File: config.mk
export PLATFORM = asap7
export DESIGN_NAME = timer_flat
export DESIGN_NICKNAME = d
export VERILOG_FILES = /design/src/rtl/timer_if.sv /design/src/rtl/timer.sv /design/src/flat_wrapper.sv
export SDC_FILE = /design/constraint.sdc
export NUM_CORES = 1
export LEC_CHECK = 0
export BUFFER_PORTS_ARGS = -buffer_cell BUFx2_ASAP7_75t_R
export CAP_MARGIN = 20
export CORE_MARGIN = 1
export CORE_UTILIZATION = 50
export CORNER = BC
export CTS_BUF_LIST = BUFx2_ASAP7_75t_R
export DETAILED_ROUTE_END_ITERATION = 8
export PLACE_DENSITY = 0.75
export REMOVE_ABC_BUFFERS = 1
export SYNTH_ARGS = -nofsm -noshare
export SYNTH_HDL_FRONTEND = slang
export SYNTH_SLANG_ARGS = --single-unit
File: constraint.sdc
# times in ps, capacitances in fF
create_clock -name clk -period 290 [get_ports clk]
set_input_delay 43.5 -clock clk [delete_from_list [all_inputs] [get_ports clk]]
set_output_delay 43.5 -clock clk [all_outputs]
set_load 3 [all_outputs]
File: src/rtl/timer_if.sv
// CPU-side bus of the timer block: address/enable/write/data plus T-cycle phase.
interface timer_if;
  logic [1:0]  t_cycle;
  logic [15:0] bus_addr;
  logic        bus_enable;
  logic        bus_write;
  logic [7:0]  bus_data_in;
  logic [7:0]  bus_data_out;
  logic        bus_selected;

  modport master (
    output t_cycle, bus_addr, bus_enable, bus_write, bus_data_in,
    input  bus_data_out, bus_selected
  );

  modport slave (
    input  t_cycle, bus_addr, bus_enable, bus_write, bus_data_in,
    output bus_data_out, bus_selected
  );
endinterface

File: src/rtl/timer.sv
// DIV/TIMA/TMA/TAC timer: free-running divider, selectable falling-edge tick,
// TIMA overflow with a 4-clk delayed reload from TMA and a one-clk interrupt.
module timer (
  input  logic   clk,
  input  logic   reset,
  timer_if.slave bus,
  output logic   irq_timer
);

  typedef enum logic [1:0] {COUNT, OVF, RELOAD} state_t;

  state_t      state, state_next;
  logic [15:0] div_counter;
  logic [7:0]  tima, tima_next;
  logic [7:0]  tma;
  logic [2:0]  tac;
  logic [1:0]  ovf_cnt, ovf_cnt_next;
  logic        tick_prev, tick_in, tick_fall, sel_bit;
  logic        hit, wr_commit, wr_div, wr_tima, wr_tma, wr_tac;

  // 0xFF04..0xFF07 share the upper 14 address bits
  assign hit              = (bus.bus_addr[15:2] == 14'h3FC1);
  assign bus.bus_selected = bus.bus_enable & hit;
  assign wr_commit        = bus.bus_selected & bus.bus_write & (bus.t_cycle == 2'd3);
  assign wr_div           = wr_commit & (bus.bus_addr[1:0] == 2'd0);
  assign wr_tima          = wr_commit & (bus.bus_addr[1:0] == 2'd1);
  assign wr_tma           = wr_commit & (bus.bus_addr[1:0] == 2'd2);
  assign wr_tac           = wr_commit & (bus.bus_addr[1:0] == 2'd3);

  always_comb begin
    sel_bit = 1'b0;
    case (tac[1:0])
      2'd0: sel_bit = div_counter[9];
      2'd1: sel_bit = div_counter[3];
      2'd2: sel_bit = div_counter[5];
      2'd3: sel_bit = div_counter[7];
      default: sel_bit = 1'b0;
    endcase
  end

  assign tick_in   = sel_bit & tac[2];
  assign tick_fall = tick_prev & ~tick_in;

  always_comb begin
    bus.bus_data_out = 8'hFF;
    if (bus.bus_selected && !bus.bus_write) begin
      case (bus.bus_addr[1:0])
        2'd0: bus.bus_data_out = div_counter[15:8];
        2'd1: bus.bus_data_out = tima;
        2'd2: bus.bus_data_out = tma;
        2'd3: bus.bus_data_out = {5'b11111, tac};
        default: bus.bus_data_out = 8'hFF;
      endcase
    end
  end

  always_comb begin
    state_next   = state;
    tima_next    = tima;
    ovf_cnt_next = ovf_cnt;
    irq_timer    = (state == RELOAD);
    case (state)
      COUNT: begin
        if (wr_tima) begin
          tima_next = bus.bus_data_in;
        end else if (tick_fall) begin
          tima_next = tima + 8'd1;
          if (tima == 8'hFF) begin
            state_next   = OVF;
            ovf_cnt_next = '0;
          end
        end
      end
      OVF: begin
        ovf_cnt_next = ovf_cnt + 2'd1;
        if (wr_tima) begin
          tima_next    = bus.bus_data_in;
          state_next   = COUNT;
          ovf_cnt_next = '0;
        end else if (ovf_cnt == 2'd3) begin
          // reload lands on entry to RELOAD so TIMA reads TMA during the irq clk
          tima_next    = wr_tma ? bus.bus_data_in : tma;
          state_next   = RELOAD;
          ovf_cnt_next = '0;
        end else if (tick_fall) begin
          tima_next = tima + 8'd1;
        end
      end
      RELOAD: begin
        tima_next  = wr_tma ? bus.bus_data_in : tma;
        state_next = COUNT;
      end
      default: begin
        state_next   = COUNT;
        ovf_cnt_next = '0;
      end
    endcase
  end

  always_ff @(posedge clk or negedge reset) begin
    if (!reset) begin
      div_counter <= '0;
      tima        <= '0;
      tma         <= '0;
      tac         <= '0;
      tick_prev   <= 1'b0;
      state       <= COUNT;
      ovf_cnt     <= '0;
    end else begin
      div_counter <= wr_div ? '0 : div_counter + 16'd1;
      tick_prev   <= tick_in;
      tima        <= tima_next;
      state       <= state_next;
      ovf_cnt     <= ovf_cnt_next;
      if (wr_tma) tma <= bus.bus_data_in;
      if (wr_tac) tac <= bus.bus_data_in[2:0];
    end
  end

endmodule

File: src/flat_wrapper.sv
// flat-port wrapper written by rule: the top's interface ports become plain ports
module timer_flat 
  (clk, reset, irq_timer, bus_t_cycle, bus_bus_addr, bus_bus_enable, bus_bus_write, bus_bus_data_in, bus_bus_data_out, bus_bus_selected);
  timer_if bus_i ();
  input  logic clk;
  input  logic reset;
  output logic irq_timer;
  input wire logic [$bits(bus_i.t_cycle)-1:0] bus_t_cycle;
  input wire logic [$bits(bus_i.bus_addr)-1:0] bus_bus_addr;
  input wire logic [$bits(bus_i.bus_enable)-1:0] bus_bus_enable;
  input wire logic [$bits(bus_i.bus_write)-1:0] bus_bus_write;
  input wire logic [$bits(bus_i.bus_data_in)-1:0] bus_bus_data_in;
  output wire logic [$bits(bus_i.bus_data_out)-1:0] bus_bus_data_out;
  output wire logic [$bits(bus_i.bus_selected)-1:0] bus_bus_selected;
  assign bus_i.t_cycle = bus_t_cycle;
  assign bus_i.bus_addr = bus_bus_addr;
  assign bus_i.bus_enable = bus_bus_enable;
  assign bus_i.bus_write = bus_bus_write;
  assign bus_i.bus_data_in = bus_bus_data_in;
  assign bus_bus_data_out = bus_i.bus_data_out;
  assign bus_bus_selected = bus_i.bus_selected;
  timer u_core (.clk(clk), .reset(reset), .bus(bus_i), .irq_timer(irq_timer));
endmodule
==> results of run 1 <==
==> through the flow <==
step | cell area (um2) | power (uW) | util, % | setup slack [ps] | std cells
2_1_floorplan | 37.5 | 163 | - | 12.5 | 296
4_1_cts | 43.1 | 278 | 60.8 | 9.10 | 410
3_5_place_dp | 42.5 | 181 | 60.0 | 11.3 | 402
6_report | 43.1 | 276 | 60.8 | 7.44 | 410
5_1_grt | 43.1 | 286 | 60.8 | 2.75 | 410
3_3_place_gp | 42.5 | 181 | 60.0 | 15.2 | 402
==> report_power, final <==
group          leakage [uW]  total (uW)  internal (uW)  switching (uW)
registers           0.00449         141            140            1.07
logic                0.0193        34.9           14.4            20.5
clock network      0.000342         100           30.9            69.1
total                0.0241         276            185            90.7
==> per-layer routing <==
metal	share of wire [%]	vias to the layer above	wire (um)	global-route usage, %
M1	-	1059	-	-
M2	37	1503	258	18.6
M5	2.3	0	16	2.09
M3	48	168	333	15.6
M6	0	0	0	0
M7	0	-	0	0
M4	12	16	86	3.07
==> flip-flops by register name (all words and copies together) (netlist names) <==
register and flops:
u_core.div_counter 16, u_core.tima 8, u_core.tma 8, u_core.tac 3
u_core.ovf_cnt 2, u_core.state 2, u_core.tick_prev 1
==> cells by family (layout without fill, tap and decap cells) <==
| family | after synthesis | after routing | synth area share [%] |
|---|---|---|---|
| AND/OR/NAND/NOR | 105 | 105 | 26.2 |
| flip-flops | 40 | 40 | 41.5 |
| buffers and inverters | 36 | 77 | 5.19 |
| XOR/XNOR | 7 | 7 | 3.07 |
| AO/OA/AOI/OAI | 79 | 79 | 23.9 |
| other | 1 | 40 | 0.120 |
==> layout by cell type, fill, tap and decap left out <==
cell type / synthesis / layout
AND2x2: 23 / 23
AND2x4: 1 / 1
AND3x1: 16 / 16
AND4x1: 5 / 5
AND5x1: 2 / 2
AO21x1: 22 / 22
AO221x1: 7 / 7
AO22x1: 10 / 10
AO32x1: 1 / 1
AOI211x1: 1 / 1
AOI21x1: 3 / 3
BUFx2: 11 / 45
BUFx3: 0 / 5
DFFASRHQNx1: 40 / 40
INVx1: 25 / 25
INVx2: 0 / 1
INVx3: 0 / 1
NAND2x1: 27 / 27
NAND3x1: 1 / 1
NOR2x1: 6 / 6
OA211x2: 10 / 10
OA21x2: 17 / 17
OAI21x1: 8 / 8
OR2x2: 6 / 6
OR3x1: 9 / 9
OR3x2: 2 / 2
OR4x1: 6 / 6
OR5x1: 1 / 1
TIEHIx1: 1 / 40
XNOR2x2: 1 / 1
XOR2x2: 6 / 6
==> layout make-up <==
| cell class | instances | area (um2) |
|---|---|---|
| fillers | 406 | 27.8 |
| tie cells | 40 | 1.75 |
| multi-input cells | 191 | 19.4 |
| clock inverters | 2 | 0.131 |
| clock buffers | 6 | 0.437 |
| repair buffers | 44 | 3.28 |
| well taps | 62 | 1.81 |
| flip-flops and latches | 40 | 15.2 |
| inverters | 25 | 1.09 |
==> worst reg2reg max path: stages (launching register included) <==
cell and delay (ps):
DFFASRHQNx1 58, OR5x1 38, OR3x2 32, OR4x1 39, OR3x2 34, OR4x1 32
XOR2x2 27, AND2x4 13
==> how the worst min path moves through the flow <==
stage                            end                  start  cells after the start
6_report               u_core.tma[3]     bus_bus_data_in[3]                      2
3_5_place_dp   u_core.div_counter[4]  u_core.div_counter[4]                      2
3_3_place_gp   u_core.div_counter[4]  u_core.div_counter[4]                      2
2_1_floorplan  u_core.div_counter[0]                  reset                      0
4_1_cts                u_core.tma[3]     bus_bus_data_in[3]                      2
5_1_grt                u_core.tac[0]     bus_bus_data_in[0]                      2
==> impl_metrics.ini, run 1 <==
[yosys]
syn_inst = 268
synth_most_common_cell = DFFASRHQNx1
syn_avg_cell_area_um2 = 0.136
yosysSeqAreaShare_pct = 41.5
netlist_top_cells_count = DFFASRHQNx1, NAND2x1, INVx1
ys_top_cells_by_area = DFFASRHQNx1, NAND2x1, AND2x2
async_flop_share_pct = 100
synth_area_um2 = 36.6
ys_ff_latch = 40
synth_cell_types = 28
yosysWarnings = 1
ys.flop_type = DFFASRHQNx1
synth_top_area_share_pct = 41.5
synth_top_area_cell = DFFASRHQNx1

[drt]
drtIter0Drc = 108
wl_um = 695
vias_per_cell = 6.70
drt_first_pass_iters = 4
drtAntennaViolNets = 0
vias = 2746
wl_per_cell_um = 1.70
drc = 0

[place]
routabilityCongestion = 0.533
dp_hpwl_um = 535
numPortBuffers = 39

[die]
rows = 31
die_w_um = 10.6
dieArea_um2 = 111
core_area_um2 = 71.0
start_util_pct = 51.5
io_pins = 40
die_h_um = 10.6

[critical_path]
critical_path.cell_chain = OR5x1 -> OR3x2 -> OR4x1 -> OR3x2 -> OR4x1 -> XOR2x2 -> AND2x4
reg2reg_slack_ps = 7
rr_endpoint = u_core.div_counter[15]
cp_max_fo = 5
crit_arrival_ps = 312
critPathLaunchType = flip-flop
r2r_cells = 7
cp_top_family = simple AND/OR/NAND/NOR gates
cp.required_ps = 319
critPathKind = reg -> reg
endpoint = u_core.div_counter[15]
reg2reg_from = u_core.div_counter[0]
critPathBufInv = 0
max_stage_delay_ps = 58
worstSetupPathDepth = 7
critPathLaunch = u_core.div_counter[0]
crit_path_end_kind = flip-flop
crit_slowest_cell = DFFASRHQNx1

[grt]
overflow = 0
grtUsageTotal_pct = 8.06
grt_pass1_wl_um = 1150
grt_max_degree = 41
grt_pass1_vias = 2539

[min_path]
hold_path_class = in -> reg

[sta]
worstMarginPinSlew_ps = 128
skew_ps = 3.69
fin_crit_sh_pct = 97.4
fmax_ghz = 3.54
drv_slew = 0
period_minus_slack_ps = 283
setup_viol = 0
fin_hold_ws_ps = 17.8
slew_headroom_pct = 60.0
hold_viol = 0
rsz0062_at_grt = false
fin_setup_tns_ps = 0

[cts]
cts_hold_buffers = 0
cts_tree = done
clockRootBuffer = BUFx2
cts_buffers = 5
clk_latency_ps = 40
clkTransAtPathRegs_ps = 26
cts_resized = 0
clockBufferDepth = 2
clkSinkCount = 40
post-cts-setup-buffers = 0
htreeDepth = 2

[outcome]
status = completed

[cells_and_area]
layout-drive-gt1-share_pct = 33.9
diodes = 0
area_growth_pct = 18.0
fin_nets = 377

[run]
cap_violations = 0

[pwr]
ir_worst_vdd_mv = 2.05
power_density_mw_per_mm2 = 6400
p_leak_uw = 0.0241
No activity file was read; power rests on OpenSTA's default activity.
==> run 2: changes to the inputs <==
ABC_AREA = 1   (was unset)
==> run 2 against run 1 <==
  * Cell count is 23% higher
  * Synthesized cell count is 32% higher
  * Count of clock-buffer cells in the layout is 1 lower
  * Register-to-register slack improved by 49 ps
  * Worst hold slack got worse by 2.2 ps
  * Clock power is essentially flat
  * Sequential power is essentially flat
  * Routed wire length up 17%
  * Clock skew about the same
  * Critical endpoint is now bus_bus_data_out[0]
==> impl_metrics.ini, run 2 <==
[yosys]
synth_xor_area_share_pct = 2.19
synth_simple_gate_area_share_pct = 34.5
ys_ff_latch = 40
synth_fa_ha_area_share_pct = 0
netlist_top_cells_count = INVx1, DFFASRHQNx1, NAND2x1
yosysWarnings = 1
ys_top_cells_by_area = DFFASRHQNx1, OAI21x1, AOI21x1
synth_most_common_cell = INVx1
syn_inst = 353
ys.flop_type = DFFASRHQNx1
synth_top_area_share_pct = 34.5
syn_avg_cell_area_um2 = 0.125
synth_comb_area_leader = simple AND/OR/NAND/NOR gates
synth_cell_types = 27
async_flop_share_pct = 100
synth_area_um2 = 44.0
synth_top_area_cell = DFFASRHQNx1
synth_compound_area_share_pct = 21.3
yosysSeqAreaShare_pct = 34.5

[grt]
grtUsageTotal_pct = 8.37
grtUsagem2_pct = 18.7
grt_pass1_wl_um = 1370
grt_use_m4_pct = 2.17
busiest_layer = M2
overflow = 0
grtUsagem3_pct = 17.8
grt_pass1_vias = 3108
grt_max_degree = 41

[cts]
clockRootBuffer = BUFx2
post-cts-setup-buffers = 0
cts_tree = done
clk_latency_ps = 40
cts_resized = 0
cts_hold_buffers = 0
clockBufferDepth = 2
cts_buffers = 5
clkSinkCount = 40
clkTransAtPathRegs_ps = 26
htreeDepth = 2

[die]
io_pins = 40
rows = 34
die_w_um = 11.4
die_h_um = 11.4
dieArea_um2 = 130
core_area_um2 = 85.8
start_util_pct = 51.3

[cells_and_area]
regMostFlops = u_core.div_counter
diodes = 0
largest_reg_flops = 16
top_regs = u_core.div_counter (16), u_core.tima (8), u_core.tma (8)
seqCellArea_um2 = 15.2
multiInputGateArea_um2 = 25.5
finalNonFillerCells = 504
area_growth_pct = 15.5
fillerInstances = 494
fin_nets = 465
final_common_cell = INVx1
final_cell_area_um2 = 50.8
final_cell_mix = INVx1, BUFx2, DFFASRHQNx1, TIEHIx1, NAND2x1
layout-drive-gt1-share_pct = 23.9

[sta]
hold_viol = 0
worstMarginPinSlew_ps = 131
setup_viol = 0
fmax_ghz = 4.17
period_minus_slack_ps = 240
drv_slew = 0
skew_ps = 3.69
fin_crit_sh_pct = 82.8
slew_headroom_pct = 59.1
rsz0062_at_grt = false
fin_setup_tns_ps = 0

[place]
place_area_um2 = 50.3
dp_hpwl_um = 672
place_inst = 496
numPortBuffers = 39
routabilityCongestion = 0.597

[critical_path]
crit_arrival_ps = 197
critPathKind = in -> out
critPathLaunch = bus_bus_addr[0]
cp_max_fo = 12
cp.required_ps = 247
reg2reg_from = u_core.div_counter[0]
critPathLaunchType = input pin
reg2reg_slack_ps = 56
crit_path_end_kind = output port

[drt]
drt_first_pass_iters = 4
vias_per_cell = 6.16
drtIter0Drc = 58
drtAntennaViolNets = 0
wl_per_cell_um = 1.62
vias = 3107
drc = 0
wl_um = 816

[run]
cap_violations = 0

[pwr]
p_leak_uw = 0.0289
power_density_mw_per_mm2 = 5680
ir_worst_vdd_mv = 2.14

[min_path]
min_from = bus_bus_data_in[2]
hold_path_class = in -> reg

[outcome]
status = completed
-- run 2: cell types whose count changed after synthesis, moves of 8 or more --
cell     delta
NOR2x2      +8
NAND2x2     +8
OR3x1       -9
AO22x1     -10
OA211x2    -10
INVx1      +40
BUFx2       -9
OA21x2     -16
OAI21x1    +23
AOI21x1    +23
NOR2x1     +25
-- run 2: cell families (layout without fill, tap and decap cells) --
family	after synthesis	after routing
AND/OR/NAND/NOR	151	151
buffers and inverters	71	115
AO/OA/AOI/OAI	84	84
other	1	40
XOR/XNOR	6	6
flip-flops	40	40
-- run 2: critical path, stage by stage --
cell and delay (ps):
BUFx2 22, INVx1 30, NOR2x1 30, AO21x1 21, OR4x1 28, BUFx2 19
-- run 2: worst paths after layout --
| check | endpoint | cells after the start |
|---|---|---|
| setup / recovery | bus_bus_data_out[0] | 6 |
| hold / removal | u_core.tac[2] | 2 |
| setup reg to reg | u_core.div_counter[12] | 9 |
| hold reg to reg | u_core.div_counter[13] | 1 |
| max in group asynchronous | u_core.tac[0] | 1 |
| min in group asynchronous | u_core.ovf_cnt[1] | 1 |
-- run 2: layout make-up --
class	instances	area share [%]
Clock buffer	5	0.717
Clock inverter	3	0.344
Inverter	68	5.97
Multi-Input combinational cell	241	50.2
Sequential cell	40	29.8
Tap cell	68	3.90
Tie cell	40	3.44
Timing Repair Buffer	39	5.59
-- run 2: where the power goes --
group / total (uW) / internal (uW) / switching, uW
combinational: 48.0 / 16.3 / 31.7
sequential: 144 / 142 / 1.55
clock: 96.9 / 26.9 / 70.0
total: 288 / 185 / 103
-- run 2: routing by layer --
metal  part of all wire [%]  wire (um)  up-vias
M1                        -          -     1256
M2                       39        315     1684
M3                       51        417      141
M4                      6.9         56       26
M5                      3.2         26        0
M6                        0          0        0
M7                        0          0        -
-- run 2: per-stage QoR --
stage          utilization [%]  total power (uW)  hold WS, ps  setup WS (ps)
6_report                  59.3               288         15.7           50.0
5_1_grt                   59.3               298         13.3           45.2
4_1_cts                   59.3               289         14.9           54.1
3_5_place_dp              58.6               196         41.6           54.1
3_3_place_gp              58.6               196         40.2           58.1
2_1_floorplan                -               176         26.6           78.3
==> run 3: changes to the inputs <==
ABC_AREA = 0   (was 1)
clock period = 250 ps   (was 290 ps; I/O delays follow)
==> run 3 against run 2 <==
  * Clock power grew 18%
  * Setup slack got worse by 42 ps
  * Sequential power rose by 14%
  * Critical path depth grew 2
  * Via count down 10%
  * Critical path type is now reg -> reg
  * Largest power group unchanged
==> impl_metrics.ini, run 3 (synthesized netlist as in run 1, its figures left out) <==
[place]
routabilityCongestion = 0.540
dp_hpwl_um = 556
preCtsSetupSlack_ps = 6.22
numPortBuffers = 39
place_inst = 417

[drt]
wl_per_cell_um = 1.68
vias = 2792
m2_length_um = 279
drt_first_pass_iters = 4
vias_per_cell = 6.57
drtAntennaViolNets = 0
drtIter0Drc = 108
wl_um = 716
wl_m3_um = 345
drc = 0
dr_wl_m4_um = 78

[cells_and_area]
regMostFlops = u_core.div_counter
diodes = 0
layout-drive-gt1-share_pct = 36.6
area_growth_pct = 21.6
fillerInstances = 407
seqCellArea_um2 = 15.2
multiInputGateArea_um2 = 19.4
fin_nets = 393
final_util_pct = 62.6
finalNonFillerCells = 425
final_common_cell = BUFx2
top_regs = u_core.div_counter (16), u_core.tima (8), u_core.tma (8)
final_cell_mix = BUFx2, DFFASRHQNx1, TIEHIx1
largest_reg_flops = 16

[cts]
clk_latency_ps = 40
htreeDepth = 2
clkTransAtPathRegs_ps = 28
cts_buffers = 5
post-cts-setup-buffers = 0
cts_hold_buffers = 0
clkSinkCount = 40
clockBufferDepth = 2
cts_resized = 0
cts_tree = done
clockRootBuffer = BUFx2

[critical_path]
critPathLaunchType = flip-flop
critical_path.most_common_cell = OR3x2
critPathKind = reg -> reg
crit_path_end_kind = flip-flop
crit_arrival_ps = 269
cp.required_ps = 277
max_stage_delay_ps = 46
cp_max_fo = 4
crit_slowest_cell = DFFASRHQNx1
critical_path.cell_chain = OR5x1 -> OR3x2 -> OR4x1 -> OR3x2 -> BUFx3 -> OR3x1 -> NAND2x1 -> AND3x1

[grt]
grt_pass1_wl_um = 1180
grt_pass1_vias = 2550
overflow = 0
grt_max_degree = 41
grtUsageTotal_pct = 8.22

[pwr]
total_power_uw = 320
power_density_mw_per_mm2 = 7210
pwr-share-seq_pct = 51.0
switching_share_pct = 33.6
comb_power_share_pct = 13.4
clkPwrFrac_pct = 35.6
ir_worst_vdd_mv = 2.40
switching_power_uw = 108
p_int_uw = 213
p_leak_uw = 0.0262

[die]
rows = 31
io_pins = 40
core_area_um2 = 71.0
die_w_um = 10.6
die_h_um = 10.6
dieArea_um2 = 111
start_util_pct = 51.5

[sta]
setup_viol = 0
drv_slew = 0
fmax_ghz = 4.14
hold_viol = 0
slew_headroom_pct = 58.2
rsz0062_at_grt = false
skew_ps = 3.88
fin_ws_ps = 8.32
worstMarginPinSlew_ps = 134
fin_crit_sh_pct = 96.7
fin_setup_tns_ps = 0
period_minus_slack_ps = 242

[min_path]
hold_path_class = in -> reg

[run]
cap_violations = 0

[outcome]
status = completed
[run 3: power by group through the flow]
| stage | sequential, uW | combinational (uW) | clock [uW] |
|---|---|---|---|
| final | 164 | 42.9 | 114 |
| after global routing | 164 | 45.2 | 122 |
| after CTS | 164 | 42.1 | 116 |
| after detailed placement | 169 | 42.1 | 0 |
| after global placement | 169 | 41.6 | 0 |
| after floorplan | 169 | 19.9 | 0 |
[run 3: layout make-up]
type | instances | area share (%)
Multi-Input combinational cell | 191 | 43.8
Sequential cell | 40 | 34.1
Timing Repair Buffer | 60 | 10.5
Tap cell | 62 | 4.07
Tie cell | 40 | 3.94
Inverter | 25 | 2.46
Clock buffer | 5 | 0.820
Clock inverter | 2 | 0.328
[run 3: metrics by stage]
step	instance area, um2	hold slack [ps]
global route	44.5	9.08
detailed placement	43.9	47.5
finish	44.5	10.4
global placement	43.9	47.8
floorplan	37.5	20.6
CTS	44.4	10.2
[run 3: layer usage]
layer	track usage (%)	part of all wire [%]	vias up
M1	-	-	1090
M2	18.9	39	1534
M3	16.3	48	152
M4	3.07	11	16
M5	1.86	1.8	0
M6	0	0	0
M7	0	0	-
[run 3: worst paths after layout]
check                                       from                     end  slack [ps]  cells past startpoint
setup / recovery           u_core.div_counter[1]  u_core.div_counter[14]           8                      8
hold / removal                bus_bus_data_in[3]           u_core.tma[3]          10                      2
setup reg to reg           u_core.div_counter[1]  u_core.div_counter[14]           8                      8
hold reg to reg                    u_core.tma[5]           u_core.tma[5]          49                      2
max in group asynchronous                  reset           u_core.tma[7]         203                      1
min in group asynchronous                  reset           u_core.tac[0]          16                      1
[run 3: critical path: cells and delay by family (launching register included)]
family,cells,cell delay [ps]
simple gates,7,167
flops,1,46
buf+inv,1,16
